$ cat src/rtl/change_dispenser_if.sv
// Hopper handshake: the dispenser requests one coin of a selected denomination
// and holds the request until the hopper acknowledges the ejection.
interface change_dispenser_if;
    logic       COIN_REQ;
    logic [1:0] COIN_SEL;
    logic       COIN_ACK;

    modport master (
        output COIN_REQ,
        output COIN_SEL,
        input  COIN_ACK
    );

    modport slave (
        input  COIN_REQ,
        input  COIN_SEL,
        output COIN_ACK
    );
endinterface

$ cat src/rtl/change_dispenser.sv
// Change-return controller: snapshots the balance on START, pays it out greedily
// in 1000/500/100/50 coins through the hopper handshake and pulses one MINUS_*
// per dispensed coin so the money register drains in step.
module change_dispenser #(
    parameter int unsigned TIMEOUT = 1000
) (
    input  logic        CLK,
    input  logic        RST_N,
    input  logic        START,
    input  logic [15:0] BALANCE,
    change_dispenser_if.master hopper,
    output logic        MINUS_1000,
    output logic        MINUS_500,
    output logic        MINUS_100,
    output logic        MINUS_50,
    output logic        BUSY,
    output logic        DONE,
    output logic        RESIDUE,
    output logic        FAULT,
    output logic [7:0]  CNT_1000,
    output logic [7:0]  CNT_500,
    output logic [7:0]  CNT_100,
    output logic [7:0]  CNT_50
);

    typedef enum logic [2:0] {
        S_IDLE,
        S_SELECT,
        S_REQ,
        S_DEC,
        S_FINISH,
        S_FAULT
    } state_t;

    state_t      state;
    state_t      state_next;

    logic [15:0] remain;
    logic [1:0]  sel;
    logic [15:0] tcnt;
    logic        residue_q;
    logic [7:0]  coin_cnt [4];
    logic [15:0] coin_value;
    logic [16:0] tcnt_inc;
    logic        timeout_hit;

    // The timeout fires on the cycle that would make the wait count reach TIMEOUT.
    assign tcnt_inc    = {1'b0, tcnt} + 17'd1;
    assign timeout_hit = (tcnt_inc == 17'(TIMEOUT));

    // Face value of the currently selected denomination.
    always_comb begin
        coin_value = 16'd50;
        case (sel)
            2'd0:    coin_value = 16'd1000;
            2'd1:    coin_value = 16'd500;
            2'd2:    coin_value = 16'd100;
            default: coin_value = 16'd50;
        endcase
    end

    // State register; reset abandons any handshake in flight.
    always_ff @(posedge CLK or negedge RST_N) begin
        if (!RST_N) begin
            state <= S_IDLE;
        end else begin
            state <= state_next;
        end
    end

    // Next-state decision; START only matters in IDLE and FAULT, COIN_ACK only in REQ.
    always_comb begin
        state_next = state;
        case (state)
            S_IDLE:   if (START) state_next = S_SELECT;
            S_SELECT: state_next = (remain >= 16'd50) ? S_REQ : S_FINISH;
            S_REQ: begin
                if (hopper.COIN_ACK) begin
                    state_next = S_DEC;
                end else if (timeout_hit) begin
                    state_next = S_FAULT;
                end
            end
            S_DEC:    state_next = S_SELECT;
            S_FINISH: state_next = S_IDLE;
            S_FAULT:  if (START) state_next = S_IDLE;
            default:  state_next = S_IDLE;
        endcase
    end

    // Payout datapath: remaining amount, chosen coin, wait counter, residue flag and coin tallies.
    always_ff @(posedge CLK or negedge RST_N) begin
        if (!RST_N) begin
            remain    <= '0;
            sel       <= '0;
            tcnt      <= '0;
            residue_q <= 1'b0;
            for (int i = 0; i < 4; i++) begin
                coin_cnt[i] <= '0;
            end
        end else begin
            case (state)
                S_IDLE: begin
                    if (START) begin
                        remain    <= BALANCE;
                        residue_q <= 1'b0;
                        for (int i = 0; i < 4; i++) begin
                            coin_cnt[i] <= '0;
                        end
                    end
                end
                S_SELECT: begin
                    tcnt <= '0;
                    if (remain >= 16'd1000) begin
                        sel <= 2'd0;
                    end else if (remain >= 16'd500) begin
                        sel <= 2'd1;
                    end else if (remain >= 16'd100) begin
                        sel <= 2'd2;
                    end else if (remain >= 16'd50) begin
                        sel <= 2'd3;
                    end else if (remain != 16'd0) begin
                        residue_q <= 1'b1;
                    end
                end
                S_REQ: begin
                    if (!hopper.COIN_ACK) begin
                        tcnt <= tcnt_inc[15:0];
                    end
                end
                S_DEC: begin
                    remain        <= remain - coin_value;
                    coin_cnt[sel] <= coin_cnt[sel] + 8'd1;
                end
                default: begin
                end
            endcase
        end
    end

    // Moore outputs decoded from the state and registers.
    always_comb begin
        hopper.COIN_REQ = 1'b0;
        hopper.COIN_SEL = 2'd0;
        MINUS_1000      = 1'b0;
        MINUS_500       = 1'b0;
        MINUS_100       = 1'b0;
        MINUS_50        = 1'b0;
        BUSY            = 1'b0;
        DONE            = 1'b0;
        FAULT           = 1'b0;
        case (state)
            S_SELECT: BUSY = 1'b1;
            S_REQ: begin
                BUSY            = 1'b1;
                hopper.COIN_REQ = 1'b1;
                hopper.COIN_SEL = sel;
            end
            S_DEC: begin
                BUSY       = 1'b1;
                MINUS_1000 = (sel == 2'd0);
                MINUS_500  = (sel == 2'd1);
                MINUS_100  = (sel == 2'd2);
                MINUS_50   = (sel == 2'd3);
            end
            S_FINISH: DONE  = 1'b1;
            S_FAULT:  FAULT = 1'b1;
            default: begin
            end
        endcase
    end

    assign RESIDUE  = residue_q;
    assign CNT_1000 = coin_cnt[0];
    assign CNT_500  = coin_cnt[1];
    assign CNT_100  = coin_cnt[2];
    assign CNT_50   = coin_cnt[3];

endmodule
$ cat src/flat_wrapper.sv
// flat-port wrapper written by rule: the top's interface ports become plain ports
module change_dispenser_flat 
#(
    parameter int unsigned TIMEOUT = 1000
)
  (CLK, RST_N, START, BALANCE, MINUS_1000, MINUS_500, MINUS_100, MINUS_50, BUSY, DONE, RESIDUE, FAULT, CNT_1000, CNT_500, CNT_100, CNT_50, hopper_COIN_REQ, hopper_COIN_SEL, hopper_COIN_ACK);
  change_dispenser_if hopper_i ();
  input  logic CLK;
  input  logic RST_N;
  input  logic START;
  input  logic [15:0] BALANCE;
  output logic MINUS_1000;
  output logic MINUS_500;
  output logic MINUS_100;
  output logic MINUS_50;
  output logic BUSY;
  output logic DONE;
  output logic RESIDUE;
  output logic FAULT;
  output logic [7:0] CNT_1000;
  output logic [7:0] CNT_500;
  output logic [7:0] CNT_100;
  output logic [7:0] CNT_50;
  output wire logic [$bits(hopper_i.COIN_REQ)-1:0] hopper_COIN_REQ;
  output wire logic [$bits(hopper_i.COIN_SEL)-1:0] hopper_COIN_SEL;
  input wire logic [$bits(hopper_i.COIN_ACK)-1:0] hopper_COIN_ACK;
  assign hopper_COIN_REQ = hopper_i.COIN_REQ;
  assign hopper_COIN_SEL = hopper_i.COIN_SEL;
  assign hopper_i.COIN_ACK = hopper_COIN_ACK;
  change_dispenser #(.TIMEOUT(TIMEOUT)) u_core (.CLK(CLK), .RST_N(RST_N), .START(START), .BALANCE(BALANCE), .hopper(hopper_i), .MINUS_1000(MINUS_1000), .MINUS_500(MINUS_500), .MINUS_100(MINUS_100), .MINUS_50(MINUS_50), .BUSY(BUSY), .DONE(DONE), .RESIDUE(RESIDUE), .FAULT(FAULT), .CNT_1000(CNT_1000), .CNT_500(CNT_500), .CNT_100(CNT_100), .CNT_50(CNT_50));
endmodule
$ cat config.mk
export PLATFORM = asap7
export DESIGN_NAME = change_dispenser_flat
export DESIGN_NICKNAME = d
export VERILOG_FILES = /design/src/rtl/change_dispenser_if.sv /design/src/rtl/change_dispenser.sv /design/src/flat_wrapper.sv
export SDC_FILE = /design/constraint.sdc
export NUM_CORES = 1
export LEC_CHECK = 0
export BUFFER_PORTS_ARGS = -buffer_cell BUFx2_ASAP7_75t_R
export CAP_MARGIN = 20
export CORE_ASPECT_RATIO = 0.8
export CORE_UTILIZATION = 60
export CORNER = TC
export CTS_CLUSTER_DIAMETER = 25
export DETAILED_ROUTE_END_ITERATION = 12
export GPL_ROUTABILITY_DRIVEN = 0
export HOLD_SLACK_MARGIN = 15.0
export PLACE_DENSITY_LB_ADDON = 0.05
export SLEW_MARGIN = 25
export SYNTH_ARGS = -nofsm -noshare
export SYNTH_HDL_FRONTEND = slang
export SYNTH_SLANG_ARGS = --single-unit
export TNS_END_PERCENT = 30
$ cat constraint.sdc
# times in ps, capacitances in fF
create_clock -name CLK -period 1210 [get_ports CLK]
set_input_delay 60.5 -clock CLK [delete_from_list [all_inputs] [get_ports CLK]]
set_output_delay 60.5 -clock CLK [all_outputs]
set_load 2 [all_outputs]
==> After elaboration in Yosys (flattened, before gate mapping) <==
Index checks and enable logic that the tools add are counted.
{ "word_totals": {"in_bits": 20, "out_inout_bits": 43, "register_bits": 70} }
{ "op_classes": {"magnitude_cmp": 6, "addsub": 3, "bitwise": 1, "eq_ne": 18, "mux": 39, "reduce_logical": 14} }
{ "ops": {"columns": ["cell", "count"], "rows": [
  ["16-bit one-hot mux with 2 select lines", 2],
  ["32-bit one-hot mux with 2 select lines", 1],
  ["32-bit bitwise mux", 1],
  ["16-bit two-way mux", 2],
  ["32-bit two-way mux", 1],
  ["10-bit one-hot mux with 3 select lines", 1],
  ["8-bit two-way mux", 3],
  ["16-bit by 1-bit adder with 17-bit output (second input constant)", 1],
  ["17-bit by 10-bit equality test with 1-bit output (second input constant)", 1],
  ["8-bit binary-select mux with 2-bit select", 1],
  ["8-bit demux with 2-bit select", 1],
  ["16-bit by 10-bit >= comparator with 1-bit output (second input constant)", 1],
  ["16-bit by 6-bit >= comparator with 1-bit output (second input constant)", 1],
  ["16-bit by 7-bit >= comparator with 1-bit output (second input constant)", 1],
  ["16-bit by 9-bit >= comparator with 1-bit output (second input constant)", 1],
  ["16-bit nonzero test", 1],
  ["16-bit by 10-bit subtractor with 16-bit output", 1],
  ["3-bit two-way mux", 5],
  ["3-bit one-hot mux with 5 select lines", 1],
  ["1-bit two-way mux", 14],
  ["2-bit inequality test (second input constant)", 7],
  ["2-bit two-way mux", 5],
  ["8-bit by 1-bit adder with 8-bit output (second input constant)", 1],
  ["7-bit AND reduction", 1],
  ["other kinds (19)", 26]
]} }

==> Depth between registers and ports, before layout <==
Gate-level depths: netlist of the first run.
{ "depth": {"depth_word": 7, "depth_mapped": 12, "mapped_depth_nobuf": 10} }

==> Least setup slack after synthesis of the first run <==
No wires, ideal clock.
{ "synth_path": {"path_kind": "flip-flop to flip-flop", "startpoint": "reg u_core.sel[0]", "endpoint": "reg u_core.remain[8]", "setup_slack_ps": 725.0, "setup_time_ps": 28.3, "arrival_ps": 456.7, "path_buffers": 3, "path_stages_with_launch": 13, "required_time_ps": 1181.7, "period_less_slack_ps": 485.0, "cell_sequence": "DFFASRHQNx1 BUFx2 BUFx2 BUFx2 XNOR2x2 FAx1 INVx1 FAx1 MAJx2 OR4x1 AND4x1 OR4x1 NAND3x1"} }
{ "synth_between": {"elab_chain_cells": 4, "word_cells_on_any_way": 6} }
{ "synth_rtl": {"columns": ["item", "line", "text"], "rows": [
  ["start: declaration", "change_dispenser.sv:39", "logic [1:0] sel;"],
  ["start signal: assignment", "change_dispenser.sv:95", "sel <= '0;"],
  ["start signal: assignment", "change_dispenser.sv:115", "sel <= 2'd0;"],
  ["start signal: assignment", "change_dispenser.sv:117", "sel <= 2'd1;"],
  ["2-bit equality test, or another cell as far along", "change_dispenser.sv:54", "case (sel)"],
  ["10-bit one-hot mux with 3 select lines (*)", "change_dispenser.sv:54", null],
  ["16-bit by 10-bit subtractor with 16-bit output (*)", "change_dispenser.sv:132", "remain <= remain - coin_value;"],
  ["16-bit one-hot mux with 2 select lines (*)", "change_dispenser.sv:102", "case (state)"],
  ["end signal: assignment", "change_dispenser.sv:132", null],
  ["end: declaration", "change_dispenser.sv:38", "logic [15:0] remain;"]
]} }
Mark *: on every way between the ends. The rest lies on a longest branch, timed or not.
A chain may end at the register's enable or synchronous reset.

==> Final worst setup path of the first run <==
{ "layout_path": {"startpoint": "reg u_core.sel[1]", "endpoint": "reg u_core.remain[8]"} }
The elaborated chain is that of the path after synthesis.

==> results of run 1 <==
-- metrics by stage --
stage / setup slack [ps] / instance area (sq um) / cells / power [mW] / util, %
finish: 658.8 / 81.49 / 739 / 0.3311 / 70.97
global route: 639.1 / 81.49 / 739 / 0.3440 / 70.97
CTS: 657.2 / 80.26 / 732 / 0.3278 / 69.90
detailed placement: 657.6 / 78.47 / 715 / 0.2796 / 68.34
global placement: 670.7 / 78.47 / 715 / 0.2772 / 68.34
floorplan: 725.0 / 74.55 / 618 / 0.2586 / -
-- cell type report --
cell class / count / area share [%]
inverters: 73 / 3.918
clock inverters: 4 / 0.4294
repair buffers: 72 / 7.354
well taps: 70 / 2.505
flip-flops and latches: 70 / 32.56
multi-input cells: 368 / 47.79
clock buffers: 12 / 1.682
tie cells: 70 / 3.757
-- power groups by stage --
stage	registers [mW]	clock network, mW	logic [mW]
5_1_grt	0.0995	0.0509	0.194
3_3_place_gp	0.0985	0	0.179
6_report	0.0980	0.0482	0.185
3_5_place_dp	0.0991	0	0.181
4_1_cts	0.0976	0.0488	0.181
2_1_floorplan	0.0840	0	0.175
-- synthesized netlist by cell type, types with 4 or more instances --
cell type,count
INVx1_ASAP7_75t_R,73
OR2x2_ASAP7_75t_R,14
OAI21x1_ASAP7_75t_R,23
AOI211x1_ASAP7_75t_R,10
NAND2x1_ASAP7_75t_R,31
AND4x1_ASAP7_75t_R,16
AOI21x1_ASAP7_75t_R,8
DFFASRHQNx1_ASAP7_75t_R,70
AO21x1_ASAP7_75t_R,67
XNOR2x2_ASAP7_75t_R,7
OA211x2_ASAP7_75t_R,19
OR4x1_ASAP7_75t_R,7
OR5x1_ASAP7_75t_R,4
NOR2x1_ASAP7_75t_R,18
OR3x1_ASAP7_75t_R,33
OA31x2_ASAP7_75t_R,4
XOR2x2_ASAP7_75t_R,7
AND3x1_ASAP7_75t_R,38
AO22x1_ASAP7_75t_R,4
AND2x2_ASAP7_75t_R,20
OA21x2_ASAP7_75t_R,11
BUFx2_ASAP7_75t_R,33
-- worst max-delay path by stage --
stage                             start               end  slack [ps]  cells past startpoint
after floorplan           u_core.sel[0]  u_core.remain[8]         725                     12
after global placement    u_core.sel[1]  u_core.remain[8]         671                     10
after detailed placement  u_core.sel[1]  u_core.remain[8]         658                     10
after CTS                 u_core.sel[1]  u_core.remain[8]         657                     10
after global routing      u_core.sel[1]  u_core.remain[8]         639                     10
final                     u_core.sel[1]  u_core.remain[8]         659                     10
-- routing by layer --
layer  share of wire, %  GRT usage (%)  up-vias
M7                    0              0        -
M1                    -              -     2056
M3                   49          23.33      404
M5                  2.3          2.122        0
M2                   36          27.02     2983
M4                   12          3.001       47
M6                    0              0        0
-- worst max-delay path: stages, from the launching register on --
cell,delay [ps]
DFFASRHQNx1_ASAP7_75t_R,146
NOR2x1_ASAP7_75t_R,70
NAND2x1_ASAP7_75t_R,32
FAx1_ASAP7_75t_R,48
INVx1_ASAP7_75t_R,28
FAx1_ASAP7_75t_R,40
MAJx2_ASAP7_75t_R,41
OR4x1_ASAP7_75t_R,42
AND4x1_ASAP7_75t_R,23
OR4x1_ASAP7_75t_R,43
NAND3x1_ASAP7_75t_R,17
-- registers in the layout, summed over array words and instances, names as in the netlist --
signal	count
u_core.CNT_1000	8
u_core.CNT_500	8
u_core.RESIDUE	1
u_core.remain	16
u_core.CNT_100	8
u_core.sel	2
u_core.state	3
u_core.tcnt	16
u_core.CNT_50	8
-- cell families after synthesis --
kind of cell,Yosys count,share of synthesized area (%)
xor+xnor,15,3.384
flops,70,37.10
buf+inv,110,8.398
other cells,1,0.06115
fa+ha+maj,4,0.9376
compound gates,162,25.93
simple gates,187,24.19
==> results summary, run 1 <==
Setup repair after global routing left no endpoint under its margin. The category of the worst setup path capture point is a register. The required time at the endpoint of the critical path is 1255 ps. The M2 layer wirelength in the final routing came out at 540 um.

In the routed design, unresolved DRC markers number 0. The tree built by TritonCTS fans out to 70 sinks. The top cell types in the final layout, fill and taps aside, are INVx1_ASAP7_75t_R, DFFASRHQNx1_ASAP7_75t_R, TIEHIx1_ASAP7_75t_R. The post-synthesis instance total is 549. STA puts the critical path data arrival time at 596 ps.

The growth of design area from synthesis to finish came out at 13.92%. The path type of the worst setup path is register to register. The worst-case clock buffer depth came out at 2.

In this run the static leakage power is 62.70 nW. In this run the tightest slew margin relative to its limit is 28.70%. Summed over all failing endpoints, the final setup total negative slack is 0 ps. The worst register-to-register path begins at u_core.sel[1].

The number of maximum-capacitance violations is 0. The cell count of the worst reg-to-reg path came out at 10. The number of slew-limit violations in the final report is 0. The switching share of power came out at 45.91%. The initial cell density of the core came out at 62.30%. The via count of the first global-routing pass is 5,112. Between clock sinks in the finished design, the worst skew comes to 4.088 ps. The worst hold path begins at BALANCE[10]. The global-route total usage across every layer is 11.37%. The endpoint of the most critical register-to-register path is u_core.remain[8]. The clock period minus final worst setup slack came out at 551.2 ps. The port buffer count came out at 62. The detailed placement HPWL is 1050 um. The number of detailed-route iterations in the first pass is 4. Combinational logic is responsible for 55.9% of the overall power.

Counting instances, the worst hold path has a depth of 3. Global routing finished with a remaining overflow of 0. Summed over all layers, the routed wires come to 1495 um. The clock share of power is 14.6%. The number of top-level pins is 63. The global-route wire length before repair came out at 2449 um.

The final worst-path cycle share is 45.55%. The pin count of the biggest net entering global routing came out at 71. The warning count from the yosys run came out at 1. The M4 layer wire length in the routed design came out at 178 um. Based on the critical path, the design can be clocked at up to 1814 MHz.

The initial detailed-routing violation count came out at 127. In this run the worst hold path is classified as input port to register. The switching power of the nets is 0.1520 mW. The clock buffer count from CTS came out at 9.

The die covers 167.2 sq um. The flow ran to the end, and the final reports show no timing, DRC or antenna violations. The clock latency at the later pin of the worst-skew pair is 63 ps. The share of async-settable or async-resettable flops after synthesis is 100.0%. The share of the synthesized area in the top cell type is 37.10%. Row generation in the floorplan step produced 35 rows. Power spread over the standard cell area amounts to 4063 mW/mm^2.

The final-report setup violation count came out at 0. For hold timing, the worst endpoint is u_core.remain[10]. The quantity of gates resized following cts is 0. Registers are responsible for 29.6% of the overall power.

The cell-internal power came out at 0.1790 mW. The floorplan step defined a core boundary enclosing 114.8 sq um. Cells with a size suffix above 1 make up 27.06% of the layout. The biggest fanout along the worst timing path is 26. The maximum vdd drop is 1097 uV. The sequential cell area came out at 26.54 sq um.

Synthesis instantiated 40 different standard cells from the library. The number of buffers inserted by post-CTS setup repair came out at 0. The routed layout has 5,490 vias. The count of nets left with antenna violations once routing finished came out at 0. The synthesis-stage register bit count is 70. In this run the mean area of a mapped cell was 0.1303 sq um. The final hold violation count is 0. The setup slack of the worst register-to-register path is 659 ps. The most area-hungry cell type in the Yosys netlist is DFFASRHQNx1_ASAP7_75t_R. The most frequent standard cell in the layout excluding fill and tap cells is INVx1_ASAP7_75t_R. At the pin with the least slew margin, the transition time is 228.2 ps. The CTS root buffer is BUFx4_ASAP7_75t_R.

The net count reported at finish came out at 686. Among all flip-flop cells after synthesis, the most frequent one is DFFASRHQNx1_ASAP7_75t_R. The H-tree depth is 3. The synthesized netlist occupies a cell area of 71.53 sq um.

After synthesis, the cell types taking the most area are DFFASRHQNx1_ASAP7_75t_R, AO21x1_ASAP7_75t_R, AND3x1_ASAP7_75t_R. The worst setup path is launched from a register. The count of antenna diodes in the layout is 0.

The area occupied by multi-input gates is 38.94 sq um. The sequential-to-total area share from yosys stat came out at 37.10%. The tightest hold path in the finished design has a slack of 19.09 ps. The clock slew at the register clock pins of the worst setup and hold paths came out at 25 ps.

The TritonCTS clock tree is built. The width of the die came out at 14.21 um. The die is 11.77 um tall.

Dividing the detail-routed wire length by the instance count gives 2.023 um. The post-detailed-route via-to-cell ratio is 7.429. The total of fill cells in the finished design is 617. The routed design uses 740 um of M3 wire. The hold buffer count at CTS is 1.
(Power assumes the default switching activity.)
==> run 2: changes to the inputs <==
--- a/config.mk
+++ b/config.mk
@@ -5,6 +5,7 @@
 export SDC_FILE = /design/constraint.sdc
 export NUM_CORES = 1
 export LEC_CHECK = 0
+export ABC_AREA = 1
 export BUFFER_PORTS_ARGS = -buffer_cell BUFx2_ASAP7_75t_R
 export CAP_MARGIN = 20
 export CORE_ASPECT_RATIO = 0.8
==> constraint.sdc (replaced) <==
# times in ps, capacitances in fF
create_clock -name CLK -period 510 [get_ports CLK]
set_input_delay 25.5 -clock CLK [delete_from_list [all_inputs] [get_ports CLK]]
set_output_delay 25.5 -clock CLK [all_outputs]
set_load 2 [all_outputs]
==> results summary, run 2 <==
The largest registers in the layout are u_core.remain x16, u_core.tcnt x16. Clock latency on the worst-skew pair, taken at its later pin, is 64 ps. The overall power came out at 0.7915 mW. The global-route wire length before repair is 2399 um. For the worst setup path, the data arrival time is 458 ps. The overall routed net length is 1454 um. The setup slack of the worst register-to-register path is 99 ps. The achievable clock frequency came out at 2430 MHz. The worst setup path is captured at a register. The worst-case clock buffer depth came out at 2.

Across the VDD grid, the largest voltage drop is 2501 uV. The number of placed instances with taps included came out at 730. Summing the sequential cell areas from Yosys gives 37.43% of the chip area.

The cell count of the worst reg-to-reg path is 14. The detailed placement HPWL came out at 1115 um. The area of the die is 165.9 sq um.

The number of nets still failing antenna checks after routing is 0. Setup repair after global routing left no endpoint under its margin. The width of the die is 14.15 um.

After routing, the total negative slack on setup checks comes to 0 ps. The worst hold path terminates at u_core.remain[3]. The clock arrives with 4.564 ps of skew. The endpoint of the most critical register-to-register path is u_core.remain[12]. The growth of design area from synthesis to finish came out at 18.98%. The most common cell in the synthesized netlist is INVx1_ASAP7_75t_R. The total placed instance area came out at 79.30 sq um. The number of detailed-route iterations in the first pass is 4. Dividing the synthesized area by the synthesized cell count gives 0.1313 sq um. Input and output buffers added on the ports amount to 62. Detailed routing inserted a total of 5,343 vias. The leading register cell type out of synthesis is DFFASRHQNx1_ASAP7_75t_R. The quantity of gates resized following cts is 0.

The synthesis-stage register bit count is 70. For this configuration, the core starts out at a cell density of 62.02%. At the end of the flow the core is filled with cells to 73.79%.

After floorplanning, the core was sized to cover 114.3 sq um. Ranked by instance count, the synthesized netlist is headed by INVx1_ASAP7_75t_R, DFFASRHQNx1_ASAP7_75t_R, NOR2x1_ASAP7_75t_R. Setup violations remaining at the end of the flow were counted as 0. The worst hold path cell count is 4. The worst path meets setup with 98.53 ps of slack. In this run the count of I/O pins placed on the die edge is 63. The number of slew-limit violations in the final report came to 0. Of the post-synthesis cell area, the dominant cell type holds 37.43%. The final design instance area without fill came out at 84.35 sq um. The post-detailed-route via-to-cell ratio came out at 6.780. The path type of the worst min-delay path is input port to register. The synthesized cell area came out at 70.89 sq um. The most frequent standard cell in the layout excluding fill and tap cells is BUFx2_ASAP7_75t_R. In the routed design, unresolved DRC markers number 0.

The kind of launch point of the worst setup path is a register. Entering global routing, the biggest net connects 41 pins. The clock buffer count from CTS is 9. For this block, the initial DRC count from the detailed router was 146. The clock slew at the register clock pins of the worst setup and hold paths came out at 25 ps. The warning count from the yosys run is 1. The biggest fanout along the worst timing path is 13. The setup slack after placement is 104.2 ps. The analysis attributes to cell leakage a power of 60.95 nW. The worst hold slack after final layout came out at 18.06 ps. The H-tree generated during clock tree synthesis spans 3 levels. The share of async-settable or async-resettable flops after synthesis came out at 100.0%. The via count of the first global-routing pass is 5,082. The final hold violation count came out at 0. Dividing the detail-routed wire length by the instance count gives 1.845 um.

Summed over all layers, the global routing overflow is 0. The worst hold path begins at BALANCE[3]. The run finished with clean final reports. For the worst setup path, the data required time is 557 ps. The TritonCTS clock tree is built. The fraction of layout cells with a size suffix above 1 came out at 27.72%. Yosys attributes the largest share of cell area to DFFASRHQNx1_ASAP7_75t_R, NOR2x1_ASAP7_75t_R, NAND2x1_ASAP7_75t_R.

The global-route total usage across every layer came out at 11.24%. For the pin with the worst max-slew slack, the measured transition is 178.6 ps. The final worst-path cycle share is 80.68%. The synthesized netlist contains 41 unique library cells.

The count of placed standard cells in the final layout, fillers left out is 788. In the layout the commonest cells are BUFx2_ASAP7_75t_R, INVx1_ASAP7_75t_R, DFFASRHQNx1_ASAP7_75t_R, TIEHIx1_ASAP7_75t_R, NOR2x1_ASAP7_75t_R. The clock period minus final worst setup slack is 411.5 ps.

For this design the ratio of total power to cell area is 9384 mW/mm^2. The net count reported at finish came out at 735. The clock net sink count came out at 70. The critical register-to-register path startpoint is u_core.sel[1]. The number of maximum-capacitance violations came out at 0.

The setup path with the least slack is of type register to register. The die height came out at 11.72 um. Clock tree synthesis selected as its root buffer the cell BUFx4_ASAP7_75t_R. Row generation in the floorplan step produced 35 rows. In this run the tightest slew margin relative to its limit is 44.17%. The most area-hungry cell type in the Yosys netlist is DFFASRHQNx1_ASAP7_75t_R.

The count of antenna diodes in the layout is 0. The post-synthesis instance total is 540.
==> run 2: cell count changes after synthesis, sizes merged, moves of 15 or more <==
| cell | delta |
|---|---|
| NAND2 | +26 |
| AO21 | -43 |
| AO32 | +23 |
| NOR2 | +47 |
| INV | +30 |
| AND3 | -18 |
| BUF | -21 |
| OA211 | -17 |
| AND4 | -15 |
| OR3 | -29 |
==> run 2: layout make-up <==
type / count / area (sq um)
Multi-Input combinational cell: 350 / 38.14
Fill cell: 629 / 29.96
Sequential cell: 70 / 26.54
Timing Repair Buffer: 109 / 8.019
Inverter: 103 / 4.564
Tie cell: 70 / 3.062
Tap cell: 70 / 2.041
Clock buffer: 11 / 1.298
Clock inverter: 5 / 0.6853
==> run 2: worst max path at each step <==
stage	from	end	slack, ps	cells after the start
after floorplan	u_core.sel[1]	u_core.remain[12]	112	16
after global placement	u_core.sel[1]	u_core.remain[12]	111	14
after detailed placement	u_core.sel[1]	u_core.remain[12]	104	14
after CTS	u_core.sel[1]	u_core.remain[12]	99	14
after global routing	u_core.sel[1]	u_core.remain[12]	82	14
final	u_core.sel[1]	u_core.remain[12]	99	14
==> run 2: cell families after synthesis <==
kind of cell	Yosys count	synth area share (%)
buf+inv	119	8.700
fa+ha+maj	2	0.5759
simple gates	189	25.85
compound gates	138	22.58
xor+xnor	21	4.792
flops	70	37.43
other cells	1	0.06170
==> run 2: critical path: stages (launching register included) <==
cell                     delay (ps)
DFFASRHQNx1_ASAP7_75t_R          90
NOR2x2_ASAP7_75t_R               47
INVx1_ASAP7_75t_R                21
NAND2x1_ASAP7_75t_R              16
FAx1_ASAP7_75t_R                 24
INVx1_ASAP7_75t_R                22
FAx1_ASAP7_75t_R                 27
INVx1_ASAP7_75t_R                19
AND2x2_ASAP7_75t_R               25
OAI21x1_ASAP7_75t_R              11
OA21x2_ASAP7_75t_R               26
OAI21x1_ASAP7_75t_R              13
AND2x2_ASAP7_75t_R               23
OAI21x1_ASAP7_75t_R              11
AO21x1_ASAP7_75t_R               19
==> run 2: power breakdown <==
group          total [mW]  leakage [nW]  internal (mW)  switching, mW
Combinational       0.463          48.2          0.191          0.273
Clock               0.116          2.20         0.0520         0.0644
Sequential          0.212          10.5          0.167         0.0449
Total               0.791          61.0          0.410          0.382
==> run 2: metal layers <==
metal,wire length (um),track usage [%]
M7,0,0
M6,0,0
M5,48,2.970
M4,181,3.139
M3,716,22.59
M2,509,26.38
==> run 2: timing repair <==
action	in CTS	in global routing
endpoints found under the hold margin	47	2
setup buffers	0	0
hold buffers	40	2
==> run 3: changes to the inputs <==
--- a/config.mk
+++ b/config.mk
@@ -5,7 +5,7 @@
 export SDC_FILE = /design/constraint.sdc
 export NUM_CORES = 1
 export LEC_CHECK = 0
-export ABC_AREA = 1
+export ABC_AREA = 0
 export BUFFER_PORTS_ARGS = -buffer_cell BUFx2_ASAP7_75t_R
 export CAP_MARGIN = 20
 export CORE_ASPECT_RATIO = 0.8
==> constraint.sdc (replaced) <==
# times in ps, capacitances in fF
create_clock -name CLK -period 390 [get_ports CLK]
set_input_delay 19.5 -clock CLK [delete_from_list [all_inputs] [get_ports CLK]]
set_output_delay 19.5 -clock CLK [all_outputs]
set_load 2 [all_outputs]
==> results summary, run 3 (synthesis gave the netlist of run 1 again) <==
The initial cell density of the core came out at 62.30%. Headroom to the max-slew limit came out at 28.36%. The port buffer count came out at 62. The detailed placement HPWL came out at 1103 um. The required time at the endpoint of the critical path is 438 ps. Walking the worst path, the cells encountered are NOR2x1 -> NAND2x1 -> FAx1 -> AND2x2 -> OA31x2 -> OR5x1 -> MAJx2 -> AOI21x1 -> AO21x1. The portion of total power attributed to combinational logic is 58.5%. The post-detailed-route wirelength per cell is 1.957 um. Measured along the x axis, the die boundary spans 14.21 um. The internal power of the cells totals 0.5670 mW.

The repair_antennas step left the layout with diodes totalling 0. STA classifies the critical path endpoint as a register. The maximum vdd drop is 3771 uV. Relative to the synthesized area, the layout overhead comes to 18.92%. The number of nets still failing antenna checks after routing came out at 0.

The global-route total usage across every layer came out at 11.66%. Between clock sinks in the finished design, the worst skew comes to 5.393 ps. The clock share of power is 13.7%. In this run the critical register-to-register path is launched from u_core.sel[1]. Once layout is complete, the cells apart from fillers number 790. The first global-routing pass estimated 2517 um of wire. The critical path buffer and inverter count came out at 0. TritonCTS built the clock tree. The number of detailed-route iterations in the first pass is 4. The initial detailed-routing violation count is 166. The area of the die is 167.2 sq um. In the routed design, unresolved DRC markers number 0. The clock buffer count from CTS came out at 9. The via count of the first global-routing pass is 5,253.

Data on the critical path arrives at its endpoint at 425 ps. No sink is reached through more buffers than the 2 on the longest clock path. The largest registers in the layout are u_core.remain x16, u_core.tcnt x16. The switching power of the nets came out at 0.4859 mW. The final hold violation count came to 0. Setup repair after global routing could not meet its margin everywhere. The count of vias placed by the detailed router is 5,805. The library cell used most frequently in the layout, excluding fill and tap cells, is BUFx2_ASAP7_75t_R. The H-tree depth came out at 3. The worst hold slack after final layout is 14.94 ps. The final-report setup violation count is 0. The number of slew-limit violations in the final report is 0. Power spread over the standard cell area amounts to 12,380 mW/mm^2.

The slowest cell on the critical path is DFFASRHQNx1_ASAP7_75t_R. Grouping stages by cell kind, the critical path spends the most delay in simple AND/OR/NAND/NOR gates. The die height came out at 11.77 um. The overall routed net length is 1546 um. The achievable clock frequency is 2652 MHz.

The final worst-path cycle share is 96.68%. The biggest fanout along the worst timing path came out at 6. The region available for standard cell placement spans 114.8 sq um. The switching share of power is 46.15%. The largest single stage delay on the critical path is 74 ps.

The tool flagged a number of max-cap violations equal to 0. The clock net sink count came out at 70. The kind of launch point of the worst setup path is a register. The flow ran to the end, and the final reports show no timing, DRC or antenna violations.

The share of the core filled with cells in the final layout came out at 74.08%. Entering global routing, the biggest net connects 71 pins. The row count is 35. The clock period minus final worst setup slack is 377.0 ps. The later pin in the worst-skew pair is clocked with a latency of 65 ps.

The path class of the tightest hold or removal check is input port to asynchronous set/reset pin. At the pin with the least slew margin, the transition time is 229.2 ps. The net count reported at finish came out at 737.

The critical path starts at u_core.sel[1]. The sequential share of power is 27.7%. The clock slew at the register clock pins of the worst setup and hold paths is 24 ps.

The total of fill cells in the finished design is 603. The cell sitting at the root of the clock tree is a BUFx4_ASAP7_75t_R. For this design the static power due to leakage is 67.18 nW. For this design the top-level I/O count stands at 63.

The top cell types in the final layout, fill and taps aside, are BUFx2_ASAP7_75t_R, INVx1_ASAP7_75t_R, DFFASRHQNx1_ASAP7_75t_R, TIEHIx1_ASAP7_75t_R, AO21x1_ASAP7_75t_R. The critical path is of the register to register type. The number of placed instances with taps included is 737. The fraction of layout cells with a size suffix above 1 is 32.50%. The final global-route overflow total is 0. The post-detailed-route via-to-cell ratio came out at 7.348.
## run 3: changes by cell type in the layout (fill, tap and decap cells not counted), moves of 17 or more
cell / before / now
AO21x1_ASAP7_75t_R: 23 / 67
NOR2x1_ASAP7_75t_R: 60 / 18
OR3x1_ASAP7_75t_R: 4 / 33
INVx1_ASAP7_75t_R: 99 / 71
AO32x1_ASAP7_75t_R: 25 / 2
NAND2x1_ASAP7_75t_R: 53 / 31
AND3x1_ASAP7_75t_R: 19 / 38
BUFx3_ASAP7_75t_R: 5 / 23
OA211x2_ASAP7_75t_R: 2 / 19
## run 3: what timing repair did
| item | in CTS | in global routing |
|---|---|---|
| resized for setup | 4 | 1 |
| hold buffers | 36 | 0 |
| setup buffers | 1 | 0 |
| setup endpoints to repair | 5 | 4 |
| hold endpoints to repair | 64 | 0 |
## run 3: worst paths after layout
| path | endpoint | slack, ps | cells after the start |
|---|---|---|---|
| worst max-delay path | u_core.remain[14] | 13 | 9 |
| worst min-delay path | u_core.tcnt[1] | 15 | 3 |
| worst max register to register | u_core.remain[14] | 13 | 9 |
| worst min register to register | u_core.RESIDUE | 60 | 1 |
| max in group asynchronous | u_core.remain[10] | 318 | 3 |
| min in group CLK | u_core.remain[4] | 18 | 4 |
## run 3: area by class of cell
cell class	instances	area [sq um]	area share (%)
clock buffer	10	1.094	1.286
inverter	73	3.222	3.788
tap	70	2.041	2.400
multi-input combinational	368	38.94	45.78
sequential	70	26.54	31.20
clock inverter	6	0.7436	0.8742
tie	70	3.062	3.600
timing repair buffer	123	9.419	11.07
## run 3: per-stage QoR
stage               worst slack, ps  total power, mW  cell area [sq um]  TNS (ps)
finish                        12.96            1.053              85.06         0
global route                -0.4136            1.092              85.06   -0.4136
CTS                           6.846            1.049              85.06         0
detailed placement           -3.360           0.8900              80.45    -10.45
global placement              3.727           0.8814              80.45         0
floorplan                    -37.37           0.8128              75.28    -193.0
## run 3: power by group through the flow
stage / sequential (mW) / combinational, mW / clock [mW]
floorplan: 0.261 / 0.552 / 0
global placement: 0.296 / 0.585 / 0
detailed placement: 0.298 / 0.592 / 0
CTS: 0.291 / 0.611 / 0.147
global route: 0.296 / 0.643 / 0.152
finish: 0.292 / 0.616 / 0.145
## run 3: worst register-to-register path, stage delays in order (launching register included)
cell and delay (ps):
DFFASRHQNx1_ASAP7_75t_R 74, NOR2x1_ASAP7_75t_R 25, NAND2x1_ASAP7_75t_R 20, FAx1_ASAP7_75t_R 32, AND2x2_ASAP7_75t_R 35, OA31x2_ASAP7_75t_R 30, OR5x1_ASAP7_75t_R 61, MAJx2_ASAP7_75t_R 47
AOI21x1_ASAP7_75t_R 17, AO21x1_ASAP7_75t_R 21
## run 3: metal layers
layer  vias up  track usage, %  routed length, um
M7           -               0                  0
M6           0               0                  0
M5           2           2.627                 44
M4          52           3.025                183
M3         411           23.64                771
M2        3182           27.73                547
M1        2158               -                  -
